<file path="config.mk">
export PLATFORM = asap7
export DESIGN_NAME = saturn_fetch
export DESIGN_NICKNAME = d
export VERILOG_FILES = /design/src/rtl/saturn_fetch.sv
export SDC_FILE = /design/constraint.sdc
export NUM_CORES = 1
export LEC_CHECK = 0
export BUFFER_PORTS_ARGS = -buffer_cell BUFx2_ASAP7_75t_R
export CORE_ASPECT_RATIO = 2
export CORE_MARGIN = 1
export CORE_UTILIZATION = 52
export CORNER = TC
export DETAILED_ROUTE_END_ITERATION = 8
export HOLD_SLACK_MARGIN = 12.0
export PLACE_DENSITY = 0.75
export SYNTH_ARGS = -nofsm -noshare
export SYNTH_HDL_FRONTEND = slang
export SYNTH_SLANG_ARGS = --single-unit
</file>
<file path="constraint.sdc">
# times in ps, capacitances in fF
create_clock -name i_clk -period 460 [get_ports i_clk]
set_clock_uncertainty 15 [all_clocks]
set_input_delay 69 -clock i_clk [delete_from_list [all_inputs] [get_ports i_clk]]
set_output_delay 69 -clock i_clk [all_outputs]
set_load 0.5 [all_outputs]
</file>
<file path="src/rtl/saturn_fetch.sv">
// saturn_fetch: nibble fetch unit for the Saturn decoder.
// Owns the fetch address, issues single-nibble bus reads with a req/ack
// handshake, buffers results in a small prefetch FIFO and presents the head
// entry as {o_pc, o_nibble}. Redirects flush the FIFO and restart fetching.
// Optional feature macro: SATURN_FETCH_PREFETCH_EN
//   defined   - up to DEPTH nibbles are fetched ahead of the decoder
//   undefined - a request is issued only while the FIFO is empty (depth 1)
module saturn_fetch #(
  parameter int unsigned DEPTH    = 4,
  parameter logic [19:0] RESET_PC = 20'h00000
) (
  input  logic                     i_clk,
  input  logic                     i_reset,
  input  logic                     i_en_fetch,
  input  logic                     i_inc_pc,
  input  logic                     i_load_pc,
  input  logic [19:0]              i_new_pc,
  output logic [19:0]              o_bus_addr,
  output logic                     o_bus_req,
  input  logic                     i_bus_ack,
  input  logic [3:0]               i_bus_data,
  output logic [19:0]              o_pc,
  output logic [3:0]               o_nibble,
  output logic                     o_stalled,
  output logic [$clog2(DEPTH):0]   o_level
);

  localparam int unsigned PTR_W = $clog2(DEPTH);
  localparam int unsigned LVL_W = PTR_W + 1;

  typedef enum logic {
    IDLE = 1'b0,
    REQ  = 1'b1
  } state_t;

  state_t            state;
  logic [19:0]       fa;
  logic [PTR_W-1:0]  rd_ptr;
  logic [PTR_W-1:0]  wr_ptr;
  logic [PTR_W-1:0]  rd_next;
  logic [19:0]       mem_addr [DEPTH];
  logic [3:0]        mem_nib  [DEPTH];

  logic              push;
  logic              pop;
  logic [LVL_W-1:0]  level_nxt;
  logic              issue_ok;
  logic              room_after;

  // Handshake qualifiers, post-update occupancy and request admission.
  always_comb begin
    pop       = i_inc_pc && i_en_fetch && !o_stalled && !i_load_pc;
    push      = i_reset && (state == REQ) && i_bus_ack && !i_load_pc;
    level_nxt = o_level + LVL_W'(push) - LVL_W'(pop);
    rd_next   = rd_ptr + PTR_W'(1);
`ifdef SATURN_FETCH_PREFETCH_EN
    issue_ok   = (o_level < LVL_W'(DEPTH));
    room_after = (level_nxt < LVL_W'(DEPTH));
`else
    issue_ok   = (o_level == '0) && !pop;
    room_after = (level_nxt == '0);
`endif
  end

  // FIFO storage; written only by an accepted ack, never reset.
  always_ff @(posedge i_clk) begin
    if (push) begin
      mem_addr[wr_ptr] <= fa;
      mem_nib[wr_ptr]  <= i_bus_data;
    end
  end

  // Bus FSM, fetch address, FIFO pointers and registered decoder outputs.
  always_ff @(posedge i_clk) begin
    if (!i_reset) begin
      state      <= IDLE;
      fa         <= RESET_PC;
      o_bus_addr <= RESET_PC;
      o_bus_req  <= 1'b0;
      rd_ptr     <= '0;
      wr_ptr     <= '0;
      o_level    <= '0;
      o_stalled  <= 1'b1;
      o_pc       <= '0;
      o_nibble   <= '0;
    end else if (i_load_pc) begin
      // Redirect: drop everything in flight, including a same-cycle ack.
      state      <= IDLE;
      fa         <= i_new_pc;
      o_bus_addr <= i_new_pc;
      o_bus_req  <= 1'b0;
      rd_ptr     <= '0;
      wr_ptr     <= '0;
      o_level    <= '0;
      o_stalled  <= 1'b1;
      o_pc       <= '0;
      o_nibble   <= '0;
    end else begin
      if (push) begin
        wr_ptr <= wr_ptr + PTR_W'(1);
        fa     <= fa + 20'd1;
      end
      if (pop) begin
        rd_ptr <= rd_next;
      end
      o_level   <= level_nxt;
      o_stalled <= (level_nxt == '0);

      // New head: the pushed entry if the FIFO is (or becomes) otherwise
      // empty, else the entry behind the popped one.
      if (push && ((o_level == '0) || ((o_level == LVL_W'(1)) && pop))) begin
        o_pc     <= fa;
        o_nibble <= i_bus_data;
      end else if (pop && (o_level > LVL_W'(1))) begin
        o_pc     <= mem_addr[rd_next];
        o_nibble <= mem_nib[rd_next];
      end

      case (state)
        IDLE: begin
          o_bus_addr <= fa;
          if (issue_ok) begin
            state     <= REQ;
            o_bus_req <= 1'b1;
          end
        end
        REQ: begin
          if (push) begin
            o_bus_addr <= fa + 20'd1;
            if (!room_after) begin
              state     <= IDLE;
              o_bus_req <= 1'b0;
            end
          end
        end
        default: begin
          state     <= IDLE;
          o_bus_req <= 1'b0;
        end
      endcase
    end
  end

endmodule

</file>
==> reports/qor.log, run 1 <==
qor: outcome.status finished clean
qor: cells_and_area.multiInputGateArea 63.34 sq um
qor: power.power_density 8411 nW/um^2
qor: cells_and_area.most-common-layout-cells 169 x DFFHQNx1_ASAP7_75t_R, 139 x NAND2x1_ASAP7_75t_R, 134 x OA21x2_ASAP7_75t_R
qor: power.power.leakage 140.2 nW
qor: clock_tree.clk_pin_slew 14 ps
qor: cells_and_area.nets_final 1074
qor: setup_path.highest_fanout_seen_on_the_critical_path 14
qor: cells_and_area.most_common_cell_after_layout_fill_and_taps_aside DFFHQNx1_ASAP7_75t_R
qor: logic_synthesis.yosysTopAreaCellShare 0.3980
qor: worst_hold_path.hold_path.class primary input to flop
qor: logic_synthesis.synth_async_sr_flop_share 0
qor: timing.final-setup-viol-count 0
qor: clock_tree.cts.path.max_buffers 2
qor: logic_synthesis.synth_cell_type_count 33
qor: logic_synthesis.synth_compound_gate_area_share 0.2571
qor: logic_synthesis.post_synth_and_or_nand_nor_area_fraction 0.2177
qor: timing.finalMaxSlewViolations 0
qor: setup_path.worst_path_max_delay_cell OR5x1_ASAP7_75t_R
qor: die.die_area 309.2 sq um
qor: global_routing.grtUsageTotal 0.1005
qor: timing.max-slew-margin-rel 0.4890
qor: detailed_routing.final_antenna_net_count 0
qor: cells_and_area.area.growth.synth_to_final 12.73%
qor: logic_synthesis.post_synth_fa_ha_maj_area_fraction 0
qor: setup_path.worst_setup_path_end_kind flop
qor: setup_path.arrival 459 ps
qor: setup_path.critical-path-top-cell-by-count OR5x1_ASAP7_75t_R
qor: detailed_routing.post_drt_wl_per_cell 2.068 um
qor: global_routing.grt_max_degree 41
qor: logic_synthesis.synth_cells 995
qor: logic_synthesis.ys_dominant_reg_cell DFFHQNx1_ASAP7_75t_R
qor: clock_tree.cts.sinks 170
qor: logic_synthesis.synth.cell_area 124.5 sq um
qor: logic_synthesis.synth.net_count 1025
qor: power.power 1.181 mW
qor: placed_design.place_congestion 0.5404
qor: placed_design.detailedPlacementHpwl 1781 um
qor: setup_path.crit_type flop to flop
qor: logic_synthesis.synth_top_cells_by_area DFFHQNx1_ASAP7_75t_R 40%, OA21x2_ASAP7_75t_R 11%, NAND2x1_ASAP7_75t_R 9.8%
qor: setup_path.critPathRequiredTime 515 ps
qor: run.cap_viol_max_count 0
qor: cells_and_area.sequential_cell_area 49.60 sq um
qor: die.num_io_pins 79
qor: cells_and_area.finish.instance_area 140.4 sq um
qor: timing.timing.final.crit_period 403.8 ps
qor: die.core_region_area 235.6 sq um
qor: logic_synthesis.synthXorXnorAreaFrac 0.03372
qor: clock_tree.cts_tree built
qor: setup_path.worstPathCellList OR5x1, OR5x1, OR5x1, XNOR2x1, AO32x1
qor: die.fp.dieW 12.94 um
qor: clock_tree.htree_num_levels 4
qor: timing.tightest_slew 163.5 ps
qor: global_routing.first_pass_grt_wire_length 3922 um
qor: setup_path.ff2ff_setup_slack 56 ps
qor: logic_synthesis.combinational_family_with_the_most_area_after_synthesis compound AO/OA/AOI/OAI gates
qor: global_routing.gr-total-overflow 0
qor: detailed_routing.drc 0
qor: cells_and_area.share_of_the_core_filled_with_cells 0.5959
qor: die.fp-row-count 80
qor: clock_tree.clkLatencyLatePin 82 ps
qor: power.vdd_drop_max 4948 uV
qor: placed_design.place.port_buffers 78
qor: logic_synthesis.synth.yosys.seq_area_share 0.3980
qor: setup_path.path_delay_family simple AND/OR/NAND/NOR gates
qor: logic_synthesis.synth_warnings 1
qor: global_routing.grt_pass1_vias 7745
qor: cells_and_area.drive_above_1_share 0.4011
qor: clock_tree.clock_tree.root_cell BUFx8_ASAP7_75t_R
qor: die.die_height 23.89 um
qor: detailed_routing.first_pass_iters 4
qor: detailed_routing.drt_iter0_drc 177
qor: timing.rsz0062_at_grt false
qor: setup_path.crit_path_max_incr_delay 94 ps
qor: cells_and_area.antennaDiodeCount 0
qor: logic_synthesis.yosys_register_bits 170
qor: detailed_routing.vias 8592
qor: detailed_routing.dr_vias_cell 7.060
qor: timing.tns 0 ps
qor: cells_and_area.number_of_fill_cells_in_the_layout 1226
qor: setup_path.critical_path.startpoint_type flop
qor: timing.final.period_utilization 0.8779
qor: clock_tree.tritoncts.num_buffers 17
qor: logic_synthesis.postSynthAreaPerCell 0.1252 sq um
qor: die.start_util 0.5286
qor: detailed_routing.wl 2517 um
qor: placed_design.post_placement_cell_area 131.1 sq um
qor: logic_synthesis.netlist.top_cell.by_area DFFHQNx1_ASAP7_75t_R
qor: clock_tree.ctsResizeCount 0
qor: timing.final-hold-violation-count 0
qor: timing.fmax 2.476 GHz
qor: setup_path.crit_buf_inv 0
final timing paths:
| check | end | startpoint | cells after the start |
|---|---|---|---|
| worst max-delay path | o_bus_addr[19]$_SDFFE_PN0P_ | fa[2]$_SDFFE_PN0P_ | 5 |
| worst min-delay path | fa[6]$_SDFFE_PN0P_ | i_new_pc[6] | 3 |
| worst max register to register | o_bus_addr[19]$_SDFFE_PN0P_ | fa[2]$_SDFFE_PN0P_ | 5 |
| worst min register to register | o_bus_req$_SDFFE_PP0P_ | o_bus_req$_SDFFE_PP0P_ | 1 |
metal layers:
metal,global-route usage,wire length [um],up-vias
M7,0,0,-
M4,0.03200,214,36
M3,0.2253,1358,448
M1,-,-,3423
M2,0.2077,909,4685
M5,0.02002,34,0
M6,0,0,0
final cells by class:
type	count	share of cell area
Timing Repair Buffer	112	0.06273
Inverter	125	0.03894
Tap cell	160	0.03323
Multi-Input combinational cell	618	0.4511
Clock inverter	4	0.002077
Sequential cell	170	0.3533
Clock buffer	28	0.05857
Yosys cell counts (5+ instances only):
library cell and number:
BUFx2_ASAP7_75t_R 75, DFFHQNx1_ASAP7_75t_R 170, XNOR2x2_ASAP7_75t_R 23, AO32x1_ASAP7_75t_R 5, NAND2x1_ASAP7_75t_R 139, AO21x1_ASAP7_75t_R 38, NOR2x1_ASAP7_75t_R 16, OR2x2_ASAP7_75t_R 8
OA211x2_ASAP7_75t_R 61, BUFx3_ASAP7_75t_R 5, OR3x1_ASAP7_75t_R 38, OR4x1_ASAP7_75t_R 7, OA21x2_ASAP7_75t_R 134, OAI21x1_ASAP7_75t_R 13, INVx1_ASAP7_75t_R 125, AND3x1_ASAP7_75t_R 28
OR5x1_ASAP7_75t_R 8, AO221x1_ASAP7_75t_R 25, AND2x2_ASAP7_75t_R 50
power breakdown:
| group | internal, mW | leakage (nW) | total [mW] | switching, mW |
|---|---|---|---|---|
| sequential | 0.483 | 37.8 | 0.500 | 0.0174 |
| clock | 0.383 | 13.2 | 0.570 | 0.187 |
| combinational | 0.0589 | 89.2 | 0.110 | 0.0511 |
flip-flops by register name (all words and copies together), names as in the netlist:
signal and count:
mem_addr 80, fa 20, mem_nib 16, o_level 3, o_nibble 4, o_bus_req 1, o_pc 20, o_bus_addr 20
o_stalled 1, state 1, rd_ptr 2, wr_ptr 2
worst register-to-register path, stage by stage, from the launching register on:
cell and delay, ps:
DFFHQNx1_ASAP7_75t_R 75, OR5x1_ASAP7_75t_R 95, OR5x1_ASAP7_75t_R 88, OR5x1_ASAP7_75t_R 61
XNOR2x1_ASAP7_75t_R 25, AO32x1_ASAP7_75t_R 33
stage by stage:
step           hold slack, ps  cells  setup slack (ps)
6_report                15.97   1217             56.18
2_1_floorplan           41.38    995             131.8
5_1_grt                 12.21   1217             54.30
4_1_cts                 12.22   1215             59.78
3_5_place_dp            44.38   1175             64.97
3_3_place_gp            43.49   1175             72.08
cell families (layout without fill, tap and decap cells):
kind of cell,after synthesis,count (layout)
buf+inv,207,269
compound gates,290,290
simple gates,302,302
xor+xnor,26,26
flops,170,170
repair_timing:
action / in CTS / in global routing
setup buffers: 0 / 0
hold endpoints to repair: 12 / 2
hold buffers: 8 / 2
Power figures use the tool's default switching activity.
==> run 2, diff against run 1 <==
- clock period: 460 -> 440 ps (I/O delays scaled with it)
==> run 2 against run 1 <==
  * Sequential share of layout area shrank 0.32 points
  * First-iteration DRC count grew 18%
  * Hold slack lost 1.5 ps
  * Critical endpoint unchanged
  * Largest power group unchanged
  * Highest routed layer unchanged
==> reports/qor.log, run 2 (synthesis gave the netlist of run 1 again) <==
qor: timing.final.setup.worst_slack 44.18 ps [was 56.18 ps]
qor: detailed_routing.m4WireLength 218 um [was 214 um]
qor: cells_and_area.antennaDiodeCount 0 [unchanged]
qor: global_routing.gr-total-overflow 0 [unchanged]
qor: cells_and_area.nets_final 1089 [was 1074]
qor: timing.timing.final.crit_period 395.8 ps [was 403.8 ps]
qor: die.core_region_area 235.6 sq um [unchanged]
qor: die.die_height 23.89 um [unchanged]
qor: timing.final.period_utilization 0.8996 [was 0.8779]
qor: placed_design.dp_worst_setup_slack 57.29 ps [was 64.97 ps]
qor: setup_path.critPathRequiredTime 496 ps [was 515 ps]
qor: placed_design.detailedPlacementHpwl 1729 um [was 1781 um]
qor: die.start_util 0.5286 [unchanged]
qor: global_routing.grtUsageTotal 0.1019 [was 0.1005]
qor: timing.max-slew-margin-rel 0.4983 [was 0.4890]
qor: detailed_routing.drt_iter0_drc 209 [was 177]
qor: cells_and_area.area.growth.synth_to_final 13.77% [was 12.73%]
qor: clock_tree.clk_pin_slew 14 ps [about the same]
qor: clock_tree.htree_num_levels 4 [unchanged]
qor: setup_path.critical_path.startpoint_type flop [unchanged]
qor: clock_tree.clock_tree.root_cell BUFx8_ASAP7_75t_R [unchanged]
qor: run.cap_viol_max_count 0 [unchanged]
qor: die.fp.dieW 12.94 um [unchanged]
qor: cells_and_area.most-common-layout-cells 169 x DFFHQNx1_ASAP7_75t_R, 139 x NAND2x1_ASAP7_75t_R, 134 x OA21x2_ASAP7_75t_R [unchanged]
qor: clock_tree.cts_tree built [unchanged]
qor: placed_design.place.port_buffers 78 [unchanged]
qor: timing.tns 0 ps [unchanged]
qor: power.vdd_drop_max 7297 uV [was 4948 uV]
qor: cells_and_area.largest_register_ffs 80 [unchanged]
qor: cells_and_area.number_of_fill_cells_in_the_layout 1246 [was 1226]
qor: global_routing.grt_max_degree 41 [unchanged]
qor: detailed_routing.post_drt_wl_per_cell 2.038 um [was 2.068 um]
qor: cells_and_area.registers.top_by_ff_count mem_addr [unchanged]
qor: setup_path.crit_type flop to flop [unchanged]
qor: timing.final-setup-viol-count 0 [unchanged]
qor: die.num_io_pins 79 [unchanged]
qor: setup_path.arrival 452 ps [was 459 ps]
qor: clock_tree.clkLatencyLatePin 83 ps [was 82 ps]
qor: cells_and_area.sequential_cell_area 49.60 sq um [unchanged]
qor: power.power.leakage 141.4 nW [was 140.2 nW]
qor: detailed_routing.final_antenna_net_count 0 [unchanged]
qor: global_routing.first_pass_grt_wire_length 4004 um [was 3922 um]
qor: detailed_routing.first_pass_iters 4 [unchanged]
qor: detailed_routing.dr_vias_cell 7.059 [was 7.060]
qor: timing.finalMaxSlewViolations 0 [unchanged]
qor: die.fp-row-count 80 [unchanged]
qor: detailed_routing.dr_wl_m3 1357 um [was 1358 um]
qor: clock_tree.cts.path.max_buffers 2 [unchanged]
qor: placed_design.place_congestion 0.5232 [was 0.5404]
qor: worst_hold_path.hold_path.class primary input to flop [unchanged]
qor: cells_and_area.drive_above_1_share 0.4095 [was 0.4011]
qor: detailed_routing.route.layer.m2.wl 893 um [was 909 um]
qor: setup_path.worst_setup_path_end_kind flop [unchanged]
qor: global_routing.grt_pass1_vias 7950 [was 7745]
qor: detailed_routing.vias 8697 [was 8592]
qor: timing.rsz0062_at_grt false [unchanged]
qor: outcome.status finished clean [unchanged]
qor: timing.final-hold-violation-count 0 [unchanged]
qor: detailed_routing.wl 2511 um [was 2517 um]
qor: power.power_density 8844 nW/um^2 [was 8411 nW/um^2]
qor: detailed_routing.drc 0 [unchanged]
qor: cells_and_area.most_common_cell_after_layout_fill_and_taps_aside DFFHQNx1_ASAP7_75t_R [unchanged]
qor: setup_path.highest_fanout_seen_on_the_critical_path 14 [unchanged]
qor: die.die_area 309.2 sq um [unchanged]
qor: clock_tree.tritoncts.num_buffers 17 [unchanged]
qor: timing.fmax 2.526 GHz [was 2.476 GHz]
qor: clock_tree.cts.sinks 170 [unchanged]
qor: cells_and_area.multiInputGateArea 63.34 sq um [unchanged]
qor: clock_tree.ctsResizeCount 0 [unchanged]
qor: timing.tightest_slew 160.5 ps [was 163.5 ps]
## run 2: cell count changes in the layout (fill, tap and decap cells not counted), sizes merged
cell | previous run | this run
BUF | 140 | 156
INV | 129 | 128
## run 2: worst max-delay path, stage by stage (launching register included)
cell                  delay [ps]
DFFHQNx1_ASAP7_75t_R          73
OR5x1_ASAP7_75t_R             94
OR5x1_ASAP7_75t_R             82
OR5x1_ASAP7_75t_R             59
XNOR2x1_ASAP7_75t_R           23
AO32x1_ASAP7_75t_R            33
## run 2: worst paths after layout
path / from / depth (start not counted) / endpoint / slack [ps]
max: fa[4]$_SDFFE_PN0P_ / 5 / o_bus_addr[19]$_SDFFE_PN0P_ / 44
min: i_new_pc[16] / 3 / o_bus_addr[16]$_SDFFE_PN0P_ / 14
max reg2reg: fa[4]$_SDFFE_PN0P_ / 5 / o_bus_addr[19]$_SDFFE_PN0P_ / 44
min reg2reg: o_bus_addr[4]$_SDFFE_PN0P_ / 1 / o_bus_addr[4]$_SDFFE_PN0P_ / 43
## run 2: where the power goes
part | switching (mW) | internal [mW]
clock network | 0.196 | 0.417
registers | 0.0172 | 0.505
logic | 0.0545 | 0.0636
total | 0.267 | 0.986
## run 2: metrics by stage
| stage | cell area [sq um] | std cells | power, mW | utilization | hold slack, ps |
|---|---|---|---|---|---|
| after floorplan | 124.5 | 995 | 0.6285 | - | 41.38 |
| after global placement | 131.3 | 1178 | 0.6475 | 0.5572 | 43.46 |
| after detailed placement | 131.3 | 1178 | 0.6484 | 0.5572 | 43.26 |
| after CTS | 141.5 | 1230 | 1.257 | 0.6007 | 12.43 |
| after global routing | 141.7 | 1232 | 1.278 | 0.6014 | 12.28 |
| final | 141.7 | 1232 | 1.253 | 0.6014 | 14.45 |
## run 2: repair_timing
action,in CTS,in global routing
hold buffers,20,2
setup buffers,0,0
endpoints found under the hold margin,23,3
## run 2: cell type report
class                           count  share of cell area
Clock buffer                       29             0.06051
Clock inverter                      3            0.001544
Inverter                          125             0.03859
Multi-Input combinational cell    618              0.4470
Sequential cell                   170              0.3501
Tap cell                          160             0.03293
Timing Repair Buffer              127             0.06936
## run 2: per-layer routing
layer	part of all wire	track usage	vias to the layer above
M7	0	0	-
M6	0	0	0
M5	0.017	0.02236	0
M4	0.087	0.03278	36
M3	0.54	0.2259	447
M2	0.36	0.2110	4760
M1	-	-	3454
==> run 3, diff against run 2 <==
- CORE_MARGIN: 1 -> not set
- CTS_BUF_LIST: not set -> BUFx16f_ASAP7_75t_R
- PLACE_DENSITY: 0.75 -> 0.77
- clock period: 440 -> 320 ps (I/O delays scaled with it)
==> run 3 against run 2 <==
  * The flow now finishes with violations (setup timing)
  * Non-clock buffer count increased by 28
  * Critical path type unchanged
  * Highest routed layer unchanged
  * Final cell count increased by 2.1%
  * Largest cell class unchanged
  * Clock power increased by 13%
==> reports/qor.log, run 3 (synthesis gave the netlist of run 1 again) <==
qor: detailed_routing.first_pass_iters 4 [unchanged]
qor: detailed_routing.drt_iter0_drc 185 [was 209]
qor: setup_path.worst_path_max_delay_cell OR5x2_ASAP7_75t_R [was OR5x1_ASAP7_75t_R]
qor: timing.timing.final.crit_period 322.4 ps [was 395.8 ps]
qor: setup_path.arrival 359 ps [was 452 ps]
qor: global_routing.grt_pass1_vias 8039 [was 7950]
qor: global_routing.grt_max_degree 41 [unchanged]
qor: clock_tree.clk_pin_slew 12 ps [was 14 ps]
qor: detailed_routing.highest_layer M5 [unchanged]
qor: cells_and_area.largest_register_ffs 80 [unchanged]
qor: timing.hold-worst-slack 14.96 ps [was 14.45 ps]
qor: detailed_routing.drc 0 [unchanged]
qor: die.fp-row-count 80 [unchanged]
qor: cells_and_area.area.growth.synth_to_final 14.83% [was 13.77%]
qor: power.power_density 11050 nW/um^2 [was 8844 nW/um^2]
qor: timing.finalMaxSlewViolations 0 [unchanged]
qor: timing.final.period_utilization 1.007 [was 0.8996]
qor: timing.tightest_slew 90.75 ps [was 160.5 ps]
qor: die.num_io_pins 79 [unchanged]
qor: timing.max-slew-margin-rel 0.7164 [was 0.4983]
qor: outcome.violations setup timing
qor: run.cap_viol_max_count 0 [unchanged]
qor: timing.fmax 3.102 GHz [was 2.526 GHz]
qor: global_routing.gr-total-overflow 0 [unchanged]
qor: timing.final-hold-violation-count 0 [unchanged]
qor: setup_path.crit_path_max_incr_delay 69 ps [was 94 ps]
qor: setup_path.crit_buf_inv 1 [was 0]
qor: timing.final.setup.worst_slack -2.376 ps [was 44.18 ps]
qor: cells_and_area.most-common-layout-cells 169 x DFFHQNx1_ASAP7_75t_R, 139 x NAND2x1_ASAP7_75t_R, 134 x OA21x2_ASAP7_75t_R [unchanged]
qor: clock_tree.clkLatencyLatePin 61 ps [was 83 ps]
qor: power.power.leakage 145.9 nW [was 141.4 nW]
qor: detailed_routing.final_antenna_net_count 0 [unchanged]
qor: clock_tree.tritoncts.num_buffers 17 [unchanged]
qor: setup_path.worst_setup_path_end_kind flop [unchanged]
qor: clock_tree.htree_num_levels 4 [unchanged]
qor: detailed_routing.post_drt_wl_per_cell 2.003 um [was 2.038 um]
qor: global_routing.first_pass_grt_wire_length 3952 um [was 4004 um]
qor: timing.tns -4.728 ps [was 0 ps]
qor: setup_path.critical-path-top-cell-by-count OR3x1_ASAP7_75t_R [was OR5x1_ASAP7_75t_R]
qor: placed_design.post_placement_cell_area 134.6 sq um [was 131.3 sq um]
qor: setup_path.highest_fanout_seen_on_the_critical_path 6 [was 14]
qor: die.core_region_area 235.6 sq um [unchanged]
qor: setup_path.critical_path.startpoint_type flop [unchanged]
qor: detailed_routing.wl 2520 um [was 2511 um]
qor: placed_design.place_congestion 0.5343 [was 0.5232]
qor: cells_and_area.most_common_cell_after_layout_fill_and_taps_aside DFFHQNx1_ASAP7_75t_R [unchanged]
qor: setup_path.worstPathCellList OR5x2, OR5x1, BUFx3, OR3x1, AND4x1, OR3x1 [was OR5x1, OR5x1, OR5x1, XNOR2x1, AO32x1]
qor: cells_and_area.antennaDiodeCount 0 [unchanged]
qor: clock_tree.cts.sinks 170 [unchanged]
qor: timing.rsz0062_at_grt true [was false]
qor: placed_design.place.port_buffers 78 [unchanged]
qor: detailed_routing.dr_vias_cell 7.066 [was 7.059]
qor: power.vdd_drop_max 9478 uV [was 7297 uV]
qor: detailed_routing.m4WireLength 224 um [was 218 um]
qor: global_routing.grtUsageTotal 0.1007 [was 0.1019]
qor: die.die_height 23.89 um [unchanged]
qor: die.die_area 309.2 sq um [unchanged]
qor: clock_tree.cts_tree built [unchanged]
qor: timing.final-setup-viol-count 3 [was 0]
qor: cells_and_area.drive_above_1_share 0.4235 [was 0.4095]
qor: detailed_routing.route.layer.m2.wl 889 um [was 893 um]
qor: worst_hold_path.hold_path.class primary input to flop [unchanged]
qor: clock_tree.cts.path.max_buffers 2 [unchanged]
qor: clock_tree.clock_tree.root_cell BUFx16f_ASAP7_75t_R [was BUFx8_ASAP7_75t_R]
qor: outcome.status finished, violations left [was finished clean]
qor: die.fp.dieW 12.94 um [unchanged]
qor: detailed_routing.vias 8889 [was 8697]
qor: cells_and_area.registers.top_by_ff_count mem_addr [unchanged]
qor: die.start_util 0.5286 [unchanged]
qor: placed_design.detailedPlacementHpwl 1803 um [was 1729 um]
qor: setup_path.crit_type flop to flop [unchanged]
qor: setup_path.critPathRequiredTime 357 ps [was 496 ps]
qor: detailed_routing.dr_wl_m3 1369 um [was 1357 um]
qor: cells_and_area.nets_final 1117 [was 1089]
qor: cells_and_area.finish.instance_area 143.0 sq um [was 141.7 sq um]
qor: setup_path.path_delay_family simple AND/OR/NAND/NOR gates [unchanged]
==> run 3: cell types whose count changed in the layout (fill, tap and decap cells not counted), sizes merged <==
cell  before  now
INV      128  135
BUF      156  175
==> run 3: cell type report <==
type | count | area (sq um)
Sequential cell | 170 | 49.60
Tap cell | 160 | 4.666
Timing Repair Buffer | 155 | 12.92
Clock buffer | 20 | 6.415
Clock inverter | 10 | 0.5832
Multi-Input combinational cell | 618 | 63.36
Inverter | 125 | 5.468
Fill cell | 1273 | 92.60
==> run 3: power breakdown <==
group / internal, mW / switching (mW) / total [mW]
sequential: 0.696 / 0.0190 / 0.715
clock: 0.433 / 0.261 / 0.694
combinational: 0.0916 / 0.0807 / 0.172
==> run 3: tightest hold or removal path, stage by stage <==
cell and delay (ps):
BUFx2_ASAP7_75t_R 16, AO22x1_ASAP7_75t_R 19, AO32x1_ASAP7_75t_R 19
==> run 3: routing by layer <==
metal	up-vias	track usage
M7	-	0
M6	0	0
M3	457	0.2292
M2	4887	0.2053
M1	3509	-
M5	0	0.01950
M4	36	0.03005
==> run 3: final timing paths <==
check / from / end / slack, ps / depth (start not counted)
worst min-delay path: i_new_pc[17] / o_bus_addr[17]$_SDFFE_PN0P_ / 15 / 3
worst min register to register: o_bus_req$_SDFFE_PP0P_ / o_bus_req$_SDFFE_PP0P_ / 44 / 1
worst max-delay path: fa[1]$_SDFFE_PN0P_ / fa[17]$_SDFFE_PN0P_ / -2 / 6
worst max register to register: fa[1]$_SDFFE_PN0P_ / fa[17]$_SDFFE_PN0P_ / -2 / 6
==> run 3: timing repair <==
item                                   CTS  global route
hold buffers                            13             1
setup buffers                            2             2
setup endpoints to repair                5             5
endpoints found under the hold margin   17             1
gates resized for setup                  1             1
pin swaps                                3             6
==> run 3: stage by stage <==
stage	std cells	power [mW]	setup WS, ps	util
after CTS	1255	1.585	-0.9285	0.6059
after global routing	1258	1.614	-8.385	0.6070
after floorplan	995	0.8642	-4.975	-
after detailed placement	1210	0.8981	-9.837	0.5713
after global placement	1210	0.8967	-8.448	0.5713
final	1258	1.581	-2.376	0.6070
